[config.mk]
export PLATFORM = asap7
export DESIGN_NAME = qdec_velocity_meter
export DESIGN_NICKNAME = d
export VERILOG_FILES = /design/src/rtl/qdec_pkg.sv /design/src/rtl/qdec_velocity_meter_tick_gen.sv /design/src/rtl/qdec_velocity_meter.sv
export SDC_FILE = /design/constraint.sdc
export NUM_CORES = 1
export LEC_CHECK = 0
export ABC_AREA = 1
export BUFFER_PORTS_ARGS = -buffer_cell BUFx4_ASAP7_75t_R
export CELL_PAD_IN_SITES_DETAIL_PLACEMENT = 1
export CELL_PAD_IN_SITES_GLOBAL_PLACEMENT = 1
export CORE_AREA = 2 2 17.7 17.9
export CORNER = TC
export DETAILED_ROUTE_END_ITERATION = 16
export DIE_AREA = 0 0 19.7 19.9
export HOLD_SLACK_MARGIN = 12.0
export PLACE_DENSITY = 0.86
export SYNTH_ARGS = -nofsm -noshare
export SYNTH_HDL_FRONTEND = slang
export SYNTH_SLANG_ARGS = --single-unit
[constraint.sdc]
# times in ps, capacitances in fF
create_clock -name clk -period 525 [get_ports clk]
set_input_delay 105 -clock clk [delete_from_list [all_inputs] [get_ports clk]]
set_output_delay 105 -clock clk [all_outputs]
set_load 3 [all_outputs]
[src/rtl/qdec_pkg.sv]
// Shared definitions for the quadrature-decoder signal chain: default
// position width, velocity-meter state encoding and a signed saturation
// helper that other motor-control blocks can reuse.
package qdec_pkg;

  localparam int DEFAULT_POS_WIDTH = 32;

  typedef enum logic [1:0] {
    ST_IDLE  = 2'd0,
    ST_PRIME = 2'd1,
    ST_RUN   = 2'd2
  } state_t;

  // Result of a saturation: clamped value (sign-extended to 64 bits) plus
  // a flag telling whether clamping happened.
  typedef struct packed {
    logic               sat;
    logic signed [63:0] value;
  } sat_result_t;

  // Clamp a signed 64-bit value into the signed range of 'width' bits
  // (1 <= width <= 64). The result stays sign-extended to 64 bits so the
  // caller can take the low 'width' bits.
  function automatic sat_result_t saturate_signed(input logic signed [63:0] value,
                                                  input int unsigned        width);
    sat_result_t        res;
    logic signed [63:0] max_val;
    logic signed [63:0] min_val;
    max_val   = (64'sd1 <<< (width - 1)) - 64'sd1;
    min_val   = -(64'sd1 <<< (width - 1));
    res.sat   = 1'b0;
    res.value = value;
    if (value > max_val) begin
      res.sat   = 1'b1;
      res.value = max_val;
    end else if (value < min_val) begin
      res.sat   = 1'b1;
      res.value = min_val;
    end
    return res;
  endfunction

endpackage

[src/rtl/qdec_velocity_meter_tick_gen.sv]
// Sample-period counter: counts 0..PERIOD_CYCLES-1 while enabled and
// flags the last cycle of each period with 'tick'. Held at 0 when disabled.
module sample_tick_gen #(
  parameter  int PERIOD_CYCLES = 50000,
  localparam int CNT_WIDTH     = $clog2(PERIOD_CYCLES)
) (
  input  logic clk,
  input  logic rst,
  input  logic en,
  output logic tick
);

  localparam logic [CNT_WIDTH-1:0] LAST = CNT_WIDTH'(PERIOD_CYCLES - 1);

  logic [CNT_WIDTH-1:0] count;

  assign tick = en && (count == LAST);

  // Period counter: clears when disabled, wraps after the tick cycle.
  // NOTE: registers use non-blocking (<=) so every flop samples pre-edge values.
  always_ff @(posedge clk or posedge rst) begin
    if (rst) begin
      count <= '0;
    end else if (!en || tick) begin
      count <= '0;
    end else begin
      count <= count + CNT_WIDTH'(1);
    end
  end

endmodule

[src/rtl/qdec_velocity_meter.sv]
// Velocity meter: samples the decoder position once per period, outputs the
// wrap-safe per-period delta saturated to VEL_WIDTH on a valid/ready port,
// and records a sticky overrun when an unread sample is overwritten.
module qdec_velocity_meter
  import qdec_pkg::*;
#(
  parameter int POS_WIDTH     = DEFAULT_POS_WIDTH,
  parameter int VEL_WIDTH     = 16,
  parameter int PERIOD_CYCLES = 50000
) (
  input  logic                 clk,
  input  logic                 rst,
  input  logic                 en,
  input  logic [POS_WIDTH-1:0] position,
  output logic [VEL_WIDTH-1:0] vel,
  output logic                 vel_valid,
  input  logic                 vel_ready,
  output logic                 vel_sat,
  output logic                 overrun,
  input  logic                 clr_overrun
);

  state_t state;
  state_t state_next;

  logic run_en;
  logic tick;
  logic prime_tick;
  logic sample_tick;
  logic xfer;

  logic        [POS_WIDTH-1:0] prev_pos;
  logic signed [POS_WIDTH-1:0] delta;
  logic signed [63:0]          delta_wide;
  sat_result_t                 sat_res;
  logic        [VEL_WIDTH-1:0] vel_next;

  // Counter runs only while measuring; dropping en clears it immediately.
  assign run_en = en && (state != ST_IDLE);

  sample_tick_gen #(
    .PERIOD_CYCLES(PERIOD_CYCLES)
  ) u_tick_gen (
    .clk (clk),
    .rst (rst),
    .en  (run_en),
    .tick(tick)
  );

  // State register.
  always_ff @(posedge clk or posedge rst) begin
    if (rst) begin
      state <= ST_IDLE;
    end else begin
      state <= state_next;
    end
  end

  // Next-state logic: PRIME spends one period capturing a reference position.
  // NOTE: every combinational output gets a default first so no latch is inferred.
  always_comb begin
    state_next = state;
    case (state)
      ST_IDLE:  if (en) state_next = ST_PRIME;
      ST_PRIME: if (!en) state_next = ST_IDLE; else if (tick) state_next = ST_RUN;
      ST_RUN:   if (!en) state_next = ST_IDLE;
      default:  state_next = ST_IDLE;
    endcase
  end

  // FSM outputs: which kind of tick this is.
  always_comb begin
    prime_tick  = 1'b0;
    sample_tick = 1'b0;
    case (state)
      ST_PRIME: prime_tick  = tick;
      ST_RUN:   sample_tick = tick;
      default: ;
    endcase
  end

  // Modulo subtraction reinterpreted as signed handles decoder wrap-around.
  assign delta      = position - prev_pos;
  assign delta_wide = 64'(delta);
  assign sat_res    = saturate_signed(delta_wide, VEL_WIDTH);
  assign vel_next   = sat_res.value[VEL_WIDTH-1:0];

  assign xfer = vel_valid && vel_ready;

  // Reference position: refreshed on every tick, in PRIME and RUN alike.
  always_ff @(posedge clk or posedge rst) begin
    if (rst) begin
      prev_pos <= '0;
    end else if (prime_tick || sample_tick) begin
      prev_pos <= position;
    end
  end

  // Output sample: loads on a RUN tick, otherwise held stable.
  always_ff @(posedge clk or posedge rst) begin
    if (rst) begin
      vel     <= '0;
      vel_sat <= 1'b0;
    end else if (sample_tick) begin
      vel     <= vel_next;
      vel_sat <= sat_res.sat;
    end
  end

  // Valid flag: a new sample wins over a same-cycle transfer.
  always_ff @(posedge clk or posedge rst) begin
    if (rst) begin
      vel_valid <= 1'b0;
    end else if (sample_tick) begin
      vel_valid <= 1'b1;
    end else if (xfer) begin
      vel_valid <= 1'b0;
    end
  end

  // Sticky overrun: set on overwrite of an unread sample, set beats clear.
  always_ff @(posedge clk or posedge rst) begin
    if (rst) begin
      overrun <= 1'b0;
    end else if (sample_tick && vel_valid && !vel_ready) begin
      overrun <= 1'b1;
    end else if (clr_overrun) begin
      overrun <= 1'b0;
    end
  end

  // The clamped value must be exactly representable in VEL_WIDTH bits.
  assert property (@(posedge clk) disable iff (rst)
                   sat_res.value == 64'(signed'(vel_next)));

endmodule
### Word level (Yosys, flattened, before mapping)

Cells that the tools add are included.

* bits of input ports: 37
* output and inout bits: 19
* flip-flop bits (word level): 69

* reduce and logical (&&, ||, !) cells: 14
* add/sub/neg operators: 2
* $lt $le $gt $ge: 2
* multiplexer cells: 14
* eq/ne operators: 6

Operators with widths (count)
* 65-bit 2-to-1 mux: 2
* 32-bit by 16-bit greater-than comparator with 1-bit output, second input constant: 1
* 32-bit by 16-bit less-than comparator with 1-bit output, second input constant: 1
* 32-bit subtractor: 1
* 16-bit by 1-bit adder with 16-bit output, second input constant: 1
* 16-bit == test, second input constant: 1
* 16-bit 2-to-1 mux: 1
* 2-bit 2-to-1 mux: 4
* 1-bit 2-to-1 mux: 6
* 2-bit one-hot mux with 3 select lines: 1
* 2-bit nonzero test: 3
* 1-bit logical AND: 5
* 2-bit inequality test, second input constant: 2
* 3-bit inequality test, second input constant: 1
* 3-bit AND reduction: 1
* 2-bit by 1-bit == test with 1-bit output, second input constant: 1
* 2-bit == test, second input constant: 1
* 1-bit zero test: 2
* 2-bit zero test: 1
* 1-bit logical OR: 2

### Logic depth before layout (Yosys ltp)

* depth after elaboration: 7
* gate-level depth with buffers: 17
* mapped depth without buffers: 16

### By module

From an unflattened synthesis, not the netlist that was laid out.

* cells, all modules: 924
* area total of the unflattened synthesis: 113.287 um2

Modules (own cells, without submodules)
* qdec_velocity_meter: cells each 800, times used 1, seq. area each 20.091 um2, area each 96.622 um2
* sample_tick_gen: cells each 124, times used 1, seq. area each 6.065 um2, area each 16.665 um2

### Worst setup path before layout

OpenSTA, ideal clock, no wires.

* path type: input to register
* start point: input position[0]
* end point: register vel[1]
* setup time: 20.4 ps
* stages on the path: 16
* data arrival time: 447.1 ps
* buffers on the path: 1
* setup slack: 57.5 ps
* data required time: 504.6 ps
* path through: NOR2x1 > FAx1 > INVx1 > NOR3x1 > OAI21x1 > NOR2x1 > OAI21x1 > NAND3x1 > NAND2x2 > NAND2x2 > NOR2x2 > NAND2x1 > OAI21x1 > BUFx12f > NAND2x2 > NAND2x2

* word-level cells in the longest chain between the ends: 4
* elaborated cells between the ends (all ways): 5
* those cells by class: add/sub: 1; order compare: 2; mux: 2

RTL lines
* start: declaration: line qdec_velocity_meter.sv:14 `input logic [POS_WIDTH-1:0] position,`
* 32-bit subtractor (*): line qdec_velocity_meter.sv:83 `assign delta = position - prev_pos;`
* 32-bit by 16-bit less-than comparator with 1-bit output: line qdec_pkg.sv:36 `end else if (value < min_val) begin`
* 65-bit 2-to-1 mux: line qdec_pkg.sv:36
* 65-bit 2-to-1 mux (*): line qdec_pkg.sv:33 `if (value > max_val) begin`
* end signal: assignment: line qdec_velocity_meter.sv:105 `vel <= vel_next;`
* end: declaration: line qdec_velocity_meter.sv:15 `output logic [VEL_WIDTH-1:0] vel,`

Mark *: on every way between the ends. The rest lies on a longest branch, timed or not.
A chain may end at the register's enable or synchronous reset.

### Worst setup path in the final report

* start point: register prev_pos[1]
* end point: register vel[1]

* word-level cells in the longest chain between the ends: 4
* elaborated cells between the ends (all ways): 5
* those cells by class: add/sub: 1; order compare: 2; mux: 2

RTL lines
* start: declaration: line qdec_velocity_meter.sv:32 `logic [POS_WIDTH-1:0] prev_pos;`
* start signal: assignment: line qdec_velocity_meter.sv:95 `prev_pos <= position;`
* 32-bit subtractor (*): line qdec_velocity_meter.sv:83
* 32-bit by 16-bit less-than comparator with 1-bit output: line qdec_pkg.sv:36
* 65-bit 2-to-1 mux: line qdec_pkg.sv:36
* 65-bit 2-to-1 mux (*): line qdec_pkg.sv:33

Marked as above.

==> results.txt <==
DIE AREA = 392 um2
Num ports = 56
Area grow syn2layout = 11.8%
Core area = 244 um2
Tightest Hold Check Type = input pin to register
P per Cell Area = 2460 nW/um2
Outcome = finished, final reports clean
Seq cells post-synth = 69
Ranking of synthesized cells by area = DFFASRHQNx1 (24%), NAND2x1 (10%), NOR2x1 (9.8%), AOI21x1 (9.7%), OAI21x1 (7.5%)
Initial Util = 44.5%
FP Rows = 58
Drt first pass iters = 4
Startpoint Class = register
Final ANT Viol Nets = 0
Dpl hpwl = 1890 um
CP max stage delay = 83 ps
Critical-path top delay cell = DFFASRHQNx1
Fraction of layout cells with a size suffix above 1 = 22.5%
Starting DRT DRC Count = 126
Die Y = 19.9 um
Worst Path Max Fanout = 16
Avg Inst Size Synth = 0.116 um2
Final clock skew = 7.01 ps
CTS Root Cell = BUFx4
Number of buffers created by CTS = 9
DRC errors left = 0
Internal = 0.000162 W
Buf+Inv Stages, Crit Path = 2
Number of setup buffers added after CTS = 0
Commonest cells in the netlist = INVx1 (181), NAND2x1 (128), NOR2x1 (122)
Cell count after synthesis = 937
Worst slew margin = 29.2%
# fillers = 1840
GRT overflow = 0
Routed length per instance = 1.83 um
Async set or reset register ratio after synthesis = 100%
Buffers on Ports = 55
Total Wirelength = 2160 um
Number of diodes = 0
Arrival @ worst endpoint = 500 ps
Final worst slack = 73.3 ps
Combinational Power Share = 35.0%
Top-area cell type share of the netlist area = 24.0%
Count leader, synth = INVx1
Synthesis warning total = 1
Leak pwr = 90.5 nW
Maxcap violations = 0
Fmax achieved = 2210 MHz
Setup crit end kind = register
Htree depth = 3
First-pass GRT wire length = 3550 um
# resized after CTS = 0
Tightest Pin Transition = 227 ps
CP top delay family = simple AND/OR/NAND/NOR gates
Ys flop type = DFFASRHQNx1
Total negative slack = 0 ps
Clock Sink Count = 69
Worst skew pair latency = 70 ps
Via density = 6.29
CP cell instances = INVx1 > FAx1 > INVx1 > NOR3x1 > OAI21x1 > NOR2x1 > OAI21x1 > NAND3x1 > NAND2x2 > NOR2x1 > NAND2x1 > NOR2x1 > NAND2x2 > AOI21x1 > NAND2x2
Fin nets = 1099
CTS tree = built
Final Cycle Share = 86.0%
Setup violations, final = 0
Sw frac = 45.8%
Netlist cell types = 37
Reg power frac = 28.4%
CTS clock-pin slew for the worst setup and hold paths = 30 ps
Mapped cell area = 109 um2
DR vias = 7437
RSZ-0062 raised after global routing = false
Hold Violations, Final = 0
Post-route minimum period = 452 ps
VDD IR max = 951 uV
Max-slew violation count = 0
Yosys top cell by area = DFFASRHQNx1
GPL Wtd Cong = 0.617
Net switching power figure = 0.000137 W
CP Class = register to register
Largest net degree at the start of global routing = 70
Vias in the first global route = 7327
Die X = 19.7 um
Hold_buf cts = 0
WP data required = 574 ps
Pre-CTS setup slack = 30.1 ps
Total GRT Usage = 6.91%
Seq/Total Area, Yosys = 24.0%
CTS max path bufs = 2
Clk pwr share = 36.5%
## registers in the layout (all words and copies together), names as in the netlist
name and count:
overrun 1, vel 16, state 2, u_tick_gen.count 16
vel_valid 1, vel_sat 1, prev_pos 32
## cell type report
type,instances,area (um2),area share (%)
multi-input cells,664,72.7,59.8
clock buffers,9,0.919,0.755
tie cells,69,3.02,2.48
well taps,116,3.38,2.78
clock inverters,7,0.933,0.767
repair buffers,61,6.20,5.10
flip-flops and latches,69,26.2,21.5
inverters,187,8.30,6.82
## metal layers
layer	wire, um	vias to the layer above	track usage, %
M1	-	3067	-
M2	905	4130	15.7
M3	1080	202	14.4
M4	126	38	1.73
M5	46	0	1.57
M6	0	0	0
M7	0	-	0
## final timing paths
check                            start      endpoint  slack, ps  cells past startpoint
hold reg to reg                overrun       overrun         67                      2
setup reg to reg           prev_pos[1]        vel[1]         73                     15
min in group asynchronous          rst   prev_pos[8]         99                      3
max in group asynchronous          rst  prev_pos[31]        371                      3
hold / removal             clr_overrun       overrun         65                      3
setup / recovery           prev_pos[1]        vel[1]         73                     15
## worst register-to-register path: cells and delay by family, from the launching register on
| family | cells | stage delay, ps |
|---|---|---|
| flip-flops | 1 | 83 |
| adder cells (fa/ha/maj) | 1 | 30 |
| AND/OR/NAND/NOR | 9 | 190 |
| buffers and inverters | 2 | 56 |
| AO/OA/AOI/OAI | 3 | 74 |
## cells in the final DEF, fill, tap and decap left out, types with 2 or more instances in the layout
cell type	Yosys	routed
BUFx4	0	64
NAND3x1	12	12
AND5x1	2	2
OR3x1	3	3
INVx1	181	180
AND4x1	3	3
BUFx3	3	5
AND2x4	2	2
NOR2x1	122	122
XOR2x2	40	40
INVx2	5	6
INVx3	1	2
AND3x1	24	24
NOR2x2	16	16
TIEHIx1	1	69
OA211x2	3	3
NAND2x1	128	128
NOR3x1	4	4
INVx5	0	3
NAND2x2	30	30
MAJx2	5	5
AO21x1	42	42
XOR2x1	2	2
XNOR2x2	29	29
OA21x2	3	3
DFFASRHQNx1	69	69
OR4x1	2	2
AOI21x1	90	90
AND2x2	27	27
OAI21x1	70	70
## power groups by stage
stage	clock (W)	sequential, W	combinational [W]
after floorplan	0	0.0000879	0.0000843
after global placement	0	0.0000880	0.000104
after detailed placement	0	0.0000880	0.000105
after CTS	0.000111	0.0000850	0.000105
after global routing	0.000116	0.0000849	0.000110
final	0.000109	0.0000850	0.000105
## cells by family after synthesis
group                    Yosys count  share of synthesized area (%)
adder cells (fa/ha/maj)            6                          0.791
AO/OA/AOI/OAI                    211                           21.5
AND/OR/NAND/NOR                  376                           34.0
buffers and inverters            203                           9.08
flip-flops                        69                           24.0
XOR/XNOR                          71                           10.5
other                              1                         0.0402
## stage by stage
stage	instance area (um2)	total power (W)	cells	hold WS [ps]	util [%]
4_1_cts	122	0.000301	1182	62.4	49.8
5_1_grt	122	0.000311	1182	61.5	49.8
6_report	122	0.000299	1182	65.4	49.8
3_3_place_gp	120	0.000192	1166	68.0	49.0
3_5_place_dp	120	0.000193	1166	69.2	49.0
2_1_floorplan	112	0.000172	1005	68.0	-
No activity file was read; power rests on OpenSTA's default activity.
